### config.mk
export PLATFORM = asap7
export DESIGN_NAME = vga_pattern_ctrl
export DESIGN_NICKNAME = d
export VERILOG_FILES = /design/src/rtl/vga_pattern_ctrl.sv
export SDC_FILE = /design/constraint.sdc
export NUM_CORES = 1
export LEC_CHECK = 0
export ABC_AREA = 0
export ABC_CLOCK_PERIOD_IN_PS = 270
export BUFFER_PORTS_ARGS = -buffer_cell BUFx2_ASAP7_75t_R
export CORE_ASPECT_RATIO = 0.5
export CORE_MARGIN = 0.75
export CORE_UTILIZATION = 53
export CORNER = BC
export CTS_BUF_LIST = BUFx16f_ASAP7_75t_R
export DETAILED_ROUTE_END_ITERATION = 8
export PLACE_DENSITY = 0.79
export SLEW_MARGIN = 20
export SYNTH_ARGS = -nofsm -noshare
export SYNTH_HDL_FRONTEND = slang
export SYNTH_SLANG_ARGS = --single-unit
### constraint.sdc
# times in ps, capacitances in fF
create_clock -name i_clk -period 270 [get_ports i_clk]
set_input_delay 27 -clock i_clk [delete_from_list [all_inputs] [get_ports i_clk]]
set_output_delay 27 -clock i_clk [all_outputs]
set_load 10 [all_outputs]
### src/rtl/vga_pattern_ctrl.sv
// VGA timing generator with four built-in test patterns.
// Every output is registered once from the (h,v) raster position, so all outputs share one cycle of latency.
module vga_pattern_ctrl #(
  parameter int G_H_RES  = 640,
  parameter int G_V_RES  = 480,
  parameter int G_H_FP   = 16,
  parameter int G_H_SYNC = 96,
  parameter int G_H_BP   = 48,
  parameter int G_V_FP   = 10,
  parameter int G_V_SYNC = 2,
  parameter int G_V_BP   = 33,
  parameter int G_H_POL  = 0,
  parameter int G_V_POL  = 0,
  parameter int G_CW     = 4
) (
  input  logic            i_clk,
  input  logic            i_rst,
  input  logic [1:0]      i_mode,
  output logic            o_h_sync,
  output logic            o_v_sync,
  output logic [G_CW-1:0] o_r,
  output logic [G_CW-1:0] o_g,
  output logic [G_CW-1:0] o_b,
  output logic            o_active,
  output logic [11:0]     o_x,
  output logic [11:0]     o_y,
  output logic            o_frame_start,
  output logic [7:0]      o_frame_cnt
);

  localparam int H_TOT = G_H_RES + G_H_FP + G_H_SYNC + G_H_BP;
  localparam int V_TOT = G_V_RES + G_V_FP + G_V_SYNC + G_V_BP;
  localparam int BAR_W = G_H_RES / 8;

  localparam logic [11:0] H_LAST   = 12'(H_TOT - 1);
  localparam logic [11:0] V_LAST   = 12'(V_TOT - 1);
  localparam logic [12:0] H_ACT    = 13'(G_H_RES);
  localparam logic [12:0] V_ACT    = 13'(G_V_RES);
  localparam logic [12:0] H_SS     = 13'(G_H_RES + G_H_FP);
  localparam logic [12:0] H_SE     = 13'(G_H_RES + G_H_FP + G_H_SYNC);
  localparam logic [12:0] V_SS     = 13'(G_V_RES + G_V_FP);
  localparam logic [12:0] V_SE     = 13'(G_V_RES + G_V_FP + G_V_SYNC);
  localparam logic [11:0] BAR_LAST = 12'(BAR_W - 1);
  localparam logic        H_POL    = 1'(G_H_POL);
  localparam logic        V_POL    = 1'(G_V_POL);
  localparam logic [G_CW-1:0] ONES = {G_CW{1'b1}};

  if (H_TOT > 4096 || V_TOT > 4096) begin : g_bad_total
    $error("vga_pattern_ctrl: H_TOT and V_TOT must not exceed 4096");
  end
  if (G_H_RES < 8 || (G_H_RES % 8) != 0) begin : g_bad_hres
    $error("vga_pattern_ctrl: G_H_RES must be a non-zero multiple of 8");
  end
  if (G_CW < 1 || G_CW > 8) begin : g_bad_cw
    $error("vga_pattern_ctrl: G_CW must be in 1..8");
  end

  logic [11:0]     h, v, h_nxt, v_nxt;
  logic [11:0]     bar_px;
  logic [2:0]      bar_idx;
  logic [1:0]      r_mode;
  logic            first_frame;
  logic            h_last, v_last, h_vis, active, hs_on, vs_on, at_origin;
  logic [7:0]      cnt_nxt;
  logic [G_CW-1:0] pix_r, pix_g, pix_b;

  always_comb begin
    h_last    = (h == H_LAST);
    v_last    = (v == V_LAST);
    h_nxt     = h_last ? 12'd0 : h + 12'd1;
    v_nxt     = v;
    if (h_last) v_nxt = v_last ? 12'd0 : v + 12'd1;
    h_vis     = ({1'b0, h} < H_ACT);
    active    = h_vis && ({1'b0, v} < V_ACT);
    hs_on     = ({1'b0, h} >= H_SS) && ({1'b0, h} < H_SE);
    vs_on     = ({1'b0, v} >= V_SS) && ({1'b0, v} < V_SE);
    at_origin = (h == 12'd0) && (v == 12'd0);
    // The first frame after reset keeps count 0; later frames advance on (0,0).
    cnt_nxt   = (at_origin && !first_frame) ? o_frame_cnt + 8'd1 : o_frame_cnt;

    pix_r = '0;
    pix_g = '0;
    pix_b = '0;
    case (r_mode)
      2'd0: begin
        pix_r = {G_CW{~bar_idx[2]}};
        pix_g = {G_CW{~bar_idx[1]}};
        pix_b = {G_CW{~bar_idx[0]}};
      end
      2'd1: begin
        if (h[3] ^ v[3]) begin
          pix_r = ONES;
          pix_g = ONES;
          pix_b = ONES;
        end
      end
      2'd2: begin
        pix_r = h[G_CW+3:4];
        pix_g = h[G_CW+3:4];
        pix_b = h[G_CW+3:4];
      end
      default: begin
        if (h[9:4] == cnt_nxt[5:0]) begin
          pix_r = ONES;
          pix_g = ONES;
          pix_b = ONES;
        end
      end
    endcase
    if (!active) begin
      pix_r = '0;
      pix_g = '0;
      pix_b = '0;
    end
  end

  always_ff @(posedge i_clk or posedge i_rst) begin
    if (i_rst) begin
      h             <= '0;
      v             <= '0;
      bar_px        <= '0;
      bar_idx       <= '0;
      r_mode        <= '0;
      first_frame   <= 1'b1;
      o_h_sync      <= ~H_POL;
      o_v_sync      <= ~V_POL;
      o_r           <= '0;
      o_g           <= '0;
      o_b           <= '0;
      o_active      <= 1'b0;
      o_x           <= '0;
      o_y           <= '0;
      o_frame_start <= 1'b0;
      o_frame_cnt   <= '0;
    end else begin
      h <= h_nxt;
      v <= v_nxt;
      // Bar index tracks h by counting pixels within the bar, avoiding a divider.
      if (h_last) begin
        bar_px  <= '0;
        bar_idx <= '0;
      end else if (h_vis) begin
        if (bar_px == BAR_LAST) begin
          bar_px  <= '0;
          bar_idx <= bar_idx + 3'd1;
        end else begin
          bar_px <= bar_px + 12'd1;
        end
      end
      if (h_last && v_last) r_mode <= i_mode;
      if (at_origin) first_frame <= 1'b0;
      o_h_sync      <= hs_on ? H_POL : ~H_POL;
      o_v_sync      <= vs_on ? V_POL : ~V_POL;
      o_r           <= pix_r;
      o_g           <= pix_g;
      o_b           <= pix_b;
      o_active      <= active;
      o_x           <= h;
      o_y           <= v;
      o_frame_start <= at_origin;
      o_frame_cnt   <= cnt_nxt;
    end
  end

endmodule

### After elaboration in Yosys (flattened, before gate mapping)

Cells that the tools add are included.

* bits in registers: 90
* input bits: 4
* output and inout bits: 48
* logic and storage cells: 70

* add/sub/neg operators: 5
* order comparisons: 6
* eq/ne operators: 6
* mux-type cells: 19
* bitwise logic cells: 4
* reduce and logical (&&, ||, !) cells: 13

Operator list (count)
* $mux W12: 5
* $add A12 B1 Y12 const B: 3
* $pmux W4 S3: 3
* $eq A12 B10 Y1 const B: 2
* $logic_not A12 Y1: 2
* $lt A12 B10 Y1 const B: 2
* $lt A12 B9 Y1 const B: 2
* $mux W4: 5
* $eq A12 B7 Y1 const B: 1
* $ge A12 B10 Y1 const B: 1
* $ge A12 B9 Y1 const B: 1
* $mux W3: 3
* $add A8 B1 Y8 const B: 1
* $eq A6 B6 Y1: 1
* $logic_and A1 B1 Y1: 6
* $mux W6: 1
* $reduce_bool A2 Y1: 2
* $add A3 B1 Y3 const B: 1
* $not A1 Y1: 3
* $eq A2 B1 Y1 const B: 1
* $eq A2 B2 Y1 const B: 1
* $logic_not A2 Y1: 1
* $mux W1: 2
* $reduce_and A2 Y1: 1
* other kinds (2): 2

### Longest topological paths before layout

Gate-level depths: netlist of run 1.

* depth in word-level cells: 8
* depth in mapped cells: 9
* depth with buffers taken out: 7

### Worst setup path before layout of run 1

OpenSTA, ideal clock, no wires.

* path type: reg-to-reg
* from: register h[4]
* to: register v[11]
* setup time: 15.4 ps
* arrival time: 262.5 ps
* data required time: 254.6 ps
* setup slack: -8.0 ps
* stages on the path, launching flop included: 9
* path buffers: 1
* period minus slack after synthesis: 278.0 ps
* cell sequence: DFFASRHQNx1 > BUFx6f > OR5x1 > OR5x1 > OR3x1 > OR4x2 > OR3x1 > NOR2x1 > XNOR2x1

* word-level cells in the longest chain between the ends: 1

RTL lines
* start, declared: RTL line 58 `logic [11:0] h, v, h_nxt, v_nxt;`
* start signal, assigned: RTL line 136 `h <= h_nxt;`
* $eq A12 B10 Y1: RTL line 68 `h_last = (h == H_LAST);`
* end signal, assigned: RTL line 137 `v <= v_nxt;`
* end, declared: RTL line 58

Every way passes these cells.
A chain may end at the register's enable or synchronous reset.

### Final worst setup path of run 1

* from: register h[2]
* to: register o_r[1]

* word-level cells in the longest chain between the ends: 8
* elaborated cells on any way between the ends: 10
* classes of those cells: 1 x order compare; 1 x eq/ne; 4 x mux; 4 x reduce/logical

RTL lines
* $logic_not A12 Y1: RTL line 77 `at_origin = (h == 12'd0) && (v == 12'd0);`
* $logic_and A1 B1 Y1: RTL line 77
* $logic_and A1 B1 Y1: RTL line 79 `cnt_nxt = (at_origin && !first_frame) ? o_frame_cnt + 8'd1 : o_frame_cnt;`
* $mux W6: RTL line 79
* $eq A6 B6 Y1: RTL line 103 `if (h[9:4] == cnt_nxt[5:0]) begin`
* $mux W4: RTL line 103
* $pmux W4 S3: RTL line 84 `case (r_mode)`
* $mux W4 (*): RTL line 110 `if (!active) begin`
* net pix_r[1]: RTL line 65 `logic [G_CW-1:0] pix_r, pix_g, pix_b;`
* end signal, assigned: RTL line 154 `o_r <= pix_r;`
* end, declared: RTL line 21 `output logic [G_CW-1:0] o_r,`

Mark *: on every way through the listed nets, which the timed path passes. The rest lies on a longest branch.

==> reports/metrics.yaml, run 1 <==
outcome: "finished clean"
peakVddDrop_mv: 7.09
drt-initial-drc-count: 166
synth_area_um2: 61.1
endpoint_kind: "register"
numCtsBuffers: 9
layout_common_cells: "DFFASRHQNx1, TIEHIx1, INVx1"
avgViaCountPerCell: 6.40
critPathMaxFanout: 12
tritoncts: "built"
maxCapViolations: 0
m4WireLength_um: 121
area_delta_synth_final_pct: 24.6
worstPathRequired_ps: 292
synthCells: 393
fill_cells: 549
ys_seq_area_share_pct: 55.8
hp-class: "in -> reg"
wl_m2_um: 399
vias: 4014
startpoint_type: "register"
ctsHtreeMaxLevel: 3
antenna_cells: 0
p_per_area_nw_per_um2: 11500
clk_pin_slew_ps: 11
slew_viol_final: 0
nNetsFinal: 572
finalHoldViolations: 0
netlist-cell-type-count: 30
avgSynthCellArea_um2: 0.155
die_area_um2: 152
row_count: 27
post-route-period-util_pct: 98.3
die_x_um: 16.7
grt_max_degree: 36
gp_congestion: 0.559
finalCoreUtilization_pct: 68.9
worstPathArrival_ps: 287
yosysWarnings: 1
grt_pass1_wl_um: 1770
layout-drive-gt1-share_pct: 33.5
port_buffers: 51
maxSlewHeadroom_pct: 65.9
rsz0062_at_grt: "no"
drc: 0
dr.pass1.iters: 3
start_util_pct: 55.2
clock_latency_ps: 38
clk_path_buf_depth: 2
synth_top_area_share_pct: 55.8
period_needed_ps: 265
p_leak_nw: 43.9
crit_type: "reg -> reg"
fin_skew_ps: 3.95
totalWireLength_um: 1060
synthTopCellsByArea: "DFFASRHQNx1, INVx1, XNOR2x2"
track_usage_pct: 9.19
ant_nets: 0
coreArea_um2: 111
power_w: 0.000873
grt-ovfl-total: 0
cts.sinks: 90
ys_ff_latch: 90
wl_m3_um: 507
grt_pass1_vias: 3790
die_h_um: 9.09
wl_per_cell_um: 1.69
pin_count: 52
fmax_mhz: 3770
worstMarginPinSlew_ps: 109
hpwl_um: 791
setup_viol: 0
synth_top_cell_by_area: "DFFASRHQNx1"
cts-root-buf: "BUFx16f"
[worst max-delay path, cell delays in order (launching register included)]
cell,delay [ps]
DFFASRHQNx1,46
BUFx3,18
AND4x1,21
AND5x1,38
AND4x1,26
XNOR2x2,21
AND4x1,19
AND4x1,25
BUFx6f,16
OA21x2,17
[report_power, final]
| part | switching, W | leakage [nW] | internal [W] |
|---|---|---|---|
| clock | 0.000216 | 3.33 | 0.000316 |
| combinational | 0.0000225 | 30.9 | 0.00000236 |
| sequential | 0 | 9.72 | 0.000316 |
| total | 0.000238 | 43.9 | 0.000634 |
[registers in the layout, indices dropped and copies added (netlist names), 2 cells and up]
name         flops
bar_px          12
h               12
o_x             12
o_y             12
v               12
o_frame_cnt      8
o_b              4
o_g              4
o_r              4
bar_idx          3
r_mode           2
[layer usage]
| metal | up-vias | GRT usage, % | share of wire (%) |
|---|---|---|---|
| M1 | 1516 | - | - |
| M5 | 0 | 2.47 | 2.9 |
| M6 | 0 | 0 | 0 |
| M3 | 257 | 17.9 | 48 |
| M7 | - | 0 | 0 |
| M4 | 38 | 3.17 | 11 |
| M2 | 2203 | 21.5 | 38 |
[cell families after synthesis]
kind of cell    Yosys count  share of synthesized area [%]
compound gates           40                           7.52
xor+xnor                 30                           7.90
buf+inv                  99                           8.11
flops                    90                           55.8
other cells               1                         0.0716
simple gates            133                           20.6
[what timing repair did]
action / CTS / global route
setup buffers: 0 / 7
endpoints found under the setup margin: 0 / 14
hold buffers: 0 / 0
resized for setup: 0 / 1
[stage by stage]
step	setup slack [ps]	std cells	setup TNS, ps	hold WS (ps)	area [um2]
floorplan	-6.76	482	-43.6	31.9	65.0
global placement	9.68	604	0	42.2	72.1
detailed placement	5.16	604	0	44.4	72.1
CTS	1.73	620	0	5.21	75.5
global route	0.234	627	0	4.63	76.2
finish	4.65	627	0	5.69	76.2
[cells in the mapped netlist, drive strengths merged]
cell        n
OA21       15
TIEHI       1
AND4       12
AO21        3
INV        82
OAI21      14
DFFASRHQN  90
AND5        9
NAND3       2
NAND2      13
NOR3        1
XOR2        8
AOI211      2
AND3       23
XNOR2      22
AO211       1
OR3        24
OR5         6
NOR2        4
OR4         6
BUF        17
AND2       16
AOI21       3
OA211       2
OR2        17
[cell type report]
class | count | area (um2) | share of cell area [%]
tie cells | 90 | 3.94 | 5.17
multi-input cells | 203 | 22.0 | 28.9
inverters | 82 | 3.60 | 4.73
repair buffers | 92 | 7.48 | 9.82
flip-flops and latches | 90 | 34.1 | 44.8
clock inverters | 7 | 0.554 | 0.727
clock buffers | 9 | 2.89 | 3.79
well taps | 54 | 1.57 | 2.07
[worst paths after layout]
path / to / from / cells after the start / slack [ps]
hold / removal: r_mode[1]$_DFFE_PP0P_ / i_mode[1] / 2 / 6
setup / recovery: o_r[1]$_DFF_PP0_ / h[2]$_DFF_PP0_ / 9 / 5
setup reg to reg: o_r[1]$_DFF_PP0_ / h[2]$_DFF_PP0_ / 9 / 5
max in group asynchronous: o_x[11]$_DFF_PP0_ / i_rst / 3 / 184
min in group asynchronous: o_y[6]$_DFF_PP0_ / i_rst / 2 / 8
hold reg to reg: o_y[4]$_DFF_PP0_ / v[4]$_DFFE_PP0P_ / 1 / 45
(Power assumes the default switching activity.)
==> inputs of run 2 (changes only) <==
CTS_CLUSTER_DIAMETER = 30   (was not set)
PLACE_DENSITY = 0.8   (was 0.79)
==> run 2 against run 1 <==
  * Utilization is 0.20 points lower
  * Sequential share of layout area grew 0.13 points
  * Worst hold slack got worse by 0.32 ps
  * Critical path depth down 2
  * Setup slack lost 0.78 ps
  * Clock power shrank 5.5%
  * Wire length is 0.28% higher
  * Die area is the same
  * Largest power group unchanged
==> reports/metrics.yaml, run 2 (synthesized netlist as in run 1, its figures left out) <==
outcome: "finished clean"
power_frac_clock_pct: 59.6  # -1.4 points
fmax_mhz: 3760  # -0.29%
worstMarginPinSlew_ps: 134  # +25.2 ps
grt_pass1_wl_um: 1730  # -1.9%
die_h_um: 9.09  # unchanged
p_seq_share_pct: 37.5  # +1.3 points
port_buffers: 51  # unchanged
crit_type: "reg -> reg"
path_common_cell: "OR5x1"
wl_m3_um: 510  # +0.59%
totalWireLength_um: 1060  # +0.28%
track_usage_pct: 8.99  # -0.20 points
setup_viol: 0  # unchanged
drt-initial-drc-count: 94  # -43%
startpoint_type: "register"
dpl_cell_area_um2: 72.0  # about the same
power_w: 0.000845  # -3.2%
period_needed_ps: 266  # +0.779 ps
slew_viol_final: 0  # unchanged
cts-root-buf: "BUFx16f"
coreArea_um2: 111  # unchanged
grt_max_degree: 37  # +2.8%
p_sw_w: 0.000217  # -8.9%
endpoint_kind: "register"
gp_congestion: 0.575  # +3.0%
dr.pass1.iters: 3  # unchanged
pin_count: 52  # unchanged
clock_latency_ps: 38  # about the same
start_util_pct: 55.2  # unchanged
tritoncts: "built"
p_leak_nw: 43.6  # -0.83%
antenna_cells: 0  # unchanged
nNetsFinal: 571  # -0.17%
numCtsBuffers: 9  # unchanged
wl_m2_um: 380  # -4.8%
cts.sinks: 90  # unchanged
peakVddDrop_mv: 5.26  # -26%
fin_skew_ps: 3.79  # -0.155 ps
die_area_um2: 152  # unchanged
maxSlewHeadroom_pct: 58.0  # -7.9 points
grt_pass1_vias: 3688  # -2.7%
worstPathArrival_ps: 288  # about the same
die_x_um: 16.7  # unchanged
swShare_pct: 25.7  # -1.6 points
hp-class: "in -> reg"
ant_nets: 0  # unchanged
layout-drive-gt1-share_pct: 33.2  # -0.35 points
hpwl_um: 784  # -0.96%
critPathMaxStageDelay_ps: 48  # +2 ps
post-route-period-util_pct: 98.6  # +0.29 points
ctsHoldBuffers: 0  # unchanged
p_per_area_nw_per_um2: 11100  # -2.9%
area_delta_synth_final_pct: 24.3
vias: 4093  # +2.0%
clk_path_buf_depth: 2  # unchanged
wl_per_cell_um: 1.70  # +0.77%
crit_chain: "OR5x1 > OR5x1 > OR3x2 > OR4x2 > OR3x1 > NOR2x1 > XNOR2x1"
final_area_um2: 75.9  # -0.29%
row_count: 27  # unchanged
layout_common_cells: "DFFASRHQNx1, TIEHIx1, INVx1"
m4WireLength_um: 141  # +17%
avgViaCountPerCell: 6.56  # +2.5%
p_int_w: 0.000628  # -1.1%
critPathMaxFanout: 5  # -7
clk_pin_slew_ps: 9  # -3 ps
p_comb_share_pct: 3.0  # about the same
finalHoldViolations: 0  # unchanged
crit_slowest_cell: "DFFASRHQNx1"
ctsHtreeMaxLevel: 3  # unchanged
grt-ovfl-total: 0  # unchanged
maxCapViolations: 0  # unchanged
worstPathRequired_ps: 292  # about the same
drc: 0  # unchanged
-- run 2: cell types whose count changed in the layout (fill, tap and decap cells not counted) --
cell,before,now
INVx4,2,0
AND5x2,0,1
INVx1,81,82
INVx3,3,2
BUFx6f,3,2
INVx2,2,3
INVx5,1,0
AND5x1,9,8
-- run 2: layout make-up --
| class | instances | area (um2) |
|---|---|---|
| tap | 54 | 1.57 |
| multi-input combinational | 203 | 22.2 |
| timing repair buffer | 91 | 7.33 |
| clock inverter | 5 | 0.306 |
| tie | 90 | 3.94 |
| fill | 543 | 34.7 |
| inverter | 82 | 3.60 |
| sequential | 90 | 34.1 |
| clock buffer | 9 | 2.89 |
-- run 2: path summary, 6_finish.rpt --
kind                                   from               endpoint  cells past startpoint  slack, ps
setup / recovery             h[1]$_DFF_PP0_      v[11]$_DFFE_PP0P_                      7          4
hold / removal                    i_mode[1]  r_mode[1]$_DFFE_PP0P_                      2          5
setup reg to reg             h[1]$_DFF_PP0_      v[11]$_DFFE_PP0P_                      7          4
hold reg to reg            v[8]$_DFFE_PP0P_       o_y[8]$_DFF_PP0_                      1         44
max in group asynchronous             i_rst         h[8]$_DFF_PP0_                      3        175
min in group asynchronous             i_rst      o_y[10]$_DFF_PP0_                      2         15
-- run 2: power by group through the flow --
stage / Combinational, W / Sequential, W / Clock [W]
after floorplan: 0.0000195 / 0.000324 / 0
after global placement: 0.0000241 / 0.000322 / 0
after detailed placement: 0.0000243 / 0.000322 / 0
after CTS: 0.0000243 / 0.000317 / 0.000506
after global routing: 0.0000274 / 0.000316 / 0.000521
final: 0.0000249 / 0.000316 / 0.000503
-- run 2: repair_timing --
| action | 4_1_cts | 5_1_grt |
|---|---|---|
| setup buffers | 0 | 6 |
| endpoints found under the setup margin | 0 | 14 |
| resized for setup | 0 | 2 |
-- run 2: per-layer routing --
| metal | vias to the layer above | GRT usage [%] | share of wire (%) |
|---|---|---|---|
| M4 | 41 | 3.53 | 13 |
| M5 | 2 | 2.15 | 2.8 |
| M1 | 1512 | - | - |
| M3 | 293 | 17.3 | 48 |
| M6 | 0 | 0 | 0 |
| M7 | - | 0 | 0 |
| M2 | 2245 | 21.1 | 36 |
-- run 2: critical path, delay by kind of cell, from the launching register on --
kind / cells / cell delay (ps)
flops: 1 / 48
xor+xnor: 1 / 17
simple gates: 6 / 185
-- run 2: through the flow --
stage          TNS [ps]  setup WS (ps)  cells  hold WS (ps)  utilization (%)
5_1_grt           -1.63          -1.26    624          3.45             68.7
2_1_floorplan     -43.6          -6.76    482          31.9                -
3_3_place_gp          0           8.79    604          42.6             65.1
4_1_cts               0           1.55    618          4.09             68.0
3_5_place_dp          0           5.18    604          44.0             65.1
6_report              0           3.87    624          5.37             68.7
==> inputs of run 3 (changes only) <==
BUFFER_PORTS_ARGS = not set   (was -buffer_cell BUFx2_ASAP7_75t_R)
CORE_UTILIZATION = 57   (was 53)
DONT_BUFFER_PORTS = 1   (was not set)
==> run 3 against run 2 <==
  * The flow now finishes with violations (setup timing)
  * Sequential share of layout area is 1.5 points higher
  * Utilization is 2.8 points higher
  * Flip-flop and latch count stayed put
  * Critical path depth stayed put
  * Final area is 3.3% lower
  * Critical endpoint unchanged
  * Non-clock buffer count is 38 lower
  * Via count is 5.1% lower
  * Global-route usage is 0.090 points higher
  * Combinational power is 4% lower
==> reports/metrics.yaml, run 3 (synthesized netlist as in run 1, its figures left out) <==
outcome: "complete, but fails checks"
violations: "setup timing"
die_x_um: 16.1  # -3.2%
clk_pin_slew_ps: 9  # about the same
ctsHtreeMaxLevel: 3  # unchanged
startpoint: "h[1]$_DFF_PP0_"
antenna_cells: 0  # unchanged
critPathMaxFanout: 6  # +1
crit_cells: 7  # unchanged
gp_congestion: 0.574  # -0.31%
fin_skew_ps: 5.34  # +1.54 ps
swShare_pct: 26.6  # +0.89 points
rr_endpoint: "v[11]$_DFFE_PP0P_"
row_count: 26  # -3.7%
coreArea_um2: 103  # -7.1%
finalHoldViolations: 0  # unchanged
clk_path_buf_depth: 2  # unchanged
rsz0062_at_grt: "yes"
p_leak_nw: 41.1  # -5.7%
setup_viol: 1  # +1
die_h_um: 8.82  # -3.0%
worstMarginPinSlew_ps: 142  # +7.61 ps
slew_viol_final: 0  # unchanged
path_delay_family: "simple AND/OR/NAND/NOR gates"
final.setup.tns_ps: -0.114  # -0.114 ps
track_usage_pct: 9.08  # +0.090 points
avgViaCountPerCell: 6.63  # +1.0%
grt_pass1_wl_um: 1640  # -5.4%
wl_per_cell_um: 1.72  # +1.2%
p_sw_w: 0.000229  # +5.3%
grt_pass1_vias: 3453  # -6.4%
setup_slack_ps: -0.114  # -3.98 ps
nNetsFinal: 533  # -6.7%
fin_hold_ws_ps: 3.10  # -2.26 ps
maxSlewHeadroom_pct: 55.6  # -2.4 points
fmax_mhz: 3700  # -1.5%
die_area_um2: 142  # -6.1%
worstPathRequired_ps: 293  # about the same
drc: 0  # unchanged
pin_count: 52  # unchanged
vias: 3883  # -5.1%
area_delta_synth_final_pct: 20.2
critPathMaxStageDelay_ps: 46  # -2 ps
critical_path.endpoint: "v[11]$_DFFE_PP0P_"
reg2reg_depth: 7  # unchanged
hpwl_um: 742  # -5.4%
start_util_pct: 59.5  # +4.2 points
period_needed_ps: 270  # +3.98 ps
port_buffers: 0  # -100%
path_common_cell: "OR5x1"
power_frac_clock_pct: 60.4  # +0.8 points
cts.sinks: 90  # unchanged
grt-ovfl-total: 0  # unchanged
peakVddDrop_mv: 5.36  # +1.9%
tritoncts: "built"
drt-initial-drc-count: 123  # +31%
hp-class: "in -> async"
startpoint_type: "register"
p_seq_share_pct: 36.8  # -0.7 points
endpoint_kind: "register"
crit_slowest_cell: "DFFASRHQNx1"
p_int_w: 0.000631  # +0.54%
pre_cts_slack_ps: 3.28  # -1.90 ps
r2r_start: "h[1]$_DFF_PP0_"
layout-drive-gt1-share_pct: 28.7  # -4.5 points
crit_type: "reg -> reg"
clock_latency_ps: 40  # +2 ps
grt_max_degree: 42  # +14%
cts-root-buf: "BUFx16f"
p_comb_share_pct: 2.8  # -0.2 points
p_per_area_nw_per_um2: 11700  # +5.2%
path_buf_inv: 0  # unchanged
post-route-period-util_pct: 100  # +1.5 points
maxCapViolations: 0  # unchanged
layout_common_cells: "DFFASRHQNx1, TIEHIx1, INVx1"
crit_chain: "OR5x1 > OR5x1 > OR3x2 > OR4x2 > OR3x1 > NOR2x1 > XNOR2x1"
dr.pass1.iters: 2  # -1
totalWireLength_um: 1010  # -5.0%
numCtsBuffers: 9  # unchanged
ant_nets: 0  # unchanged
worstPathArrival_ps: 293  # +5 ps
reg2reg_slack_ps: -0.1  # -4 ps
-- run 3: cell types whose count changed in the layout (fill, tap and decap cells not counted), sizes merged --
cell and delta:
BUF -38, INV +2
-- run 3: repair_timing --
action,in CTS,in global routing
setup endpoints to repair,1,15
pin swaps,0,8
resized for setup,1,1
setup buffers,1,9
hold buffers,2,0
endpoints found under the hold margin,2,0
-- run 3: final cells by class --
type | count | area (um2)
clock buffers | 9 | 2.89
clock inverters | 7 | 0.481
fillers | 463 | 29.3
inverters | 82 | 3.60
multi-input cells | 203 | 22.2
flip-flops and latches | 90 | 34.1
well taps | 52 | 1.52
tie cells | 90 | 3.94
repair buffers | 53 | 4.72
-- run 3: how the worst min path moves through the flow --
stage | start | endpoint | slack (ps) | depth (start not counted)
global route | i_mode[0] | r_mode[0]$_DFFE_PP0P_ | 3 | 2
floorplan | i_mode[0] | r_mode[0]$_DFFE_PP0P_ | 32 | 1
finish | i_rst | o_active$_DFF_PP0_ | 3 | 1
CTS | i_mode[0] | r_mode[0]$_DFFE_PP0P_ | 4 | 2
detailed placement | i_mode[0] | r_mode[0]$_DFFE_PP0P_ | 32 | 1
global placement | i_mode[0] | r_mode[0]$_DFFE_PP0P_ | 32 | 1
-- run 3: metrics by stage --
step / total power, W / instance area, um2 / std cells / utilization, %
after floorplan: 0.000343 / 65.0 / 482 / -
after global placement: 0.000345 / 68.9 / 558 / 67.0
after detailed placement: 0.000345 / 68.9 / 558 / 67.0
after CTS: 0.000862 / 72.7 / 577 / 70.7
after global routing: 0.000877 / 73.5 / 586 / 71.5
final: 0.000860 / 73.5 / 586 / 71.5
-- run 3: routing by layer --
metal	global-route usage (%)	routed length, um	up-vias
M2	21.4	367	2121
M4	3.58	133	40
M5	2.47	31	0
M6	0	0	0
M3	17.2	478	283
M7	0	0	-
M1	-	-	1439
-- run 3: worst register-to-register path, delay by kind of cell, from the launching register on --
| kind | cells | stage delay, ps |
|---|---|---|
| xor+xnor | 1 | 17 |
| simple gates | 6 | 190 |
| flops | 1 | 46 |
-- run 3: power by group through the flow --
stage,Sequential [W],Clock [W],Combinational [W]
CTS,0.000316,0.000522,0.0000234
floorplan,0.000324,0,0.0000195
finish,0.000316,0.000519,0.0000240
global route,0.000316,0.000535,0.0000264
global placement,0.000322,0,0.0000225
detailed placement,0.000322,0,0.0000227
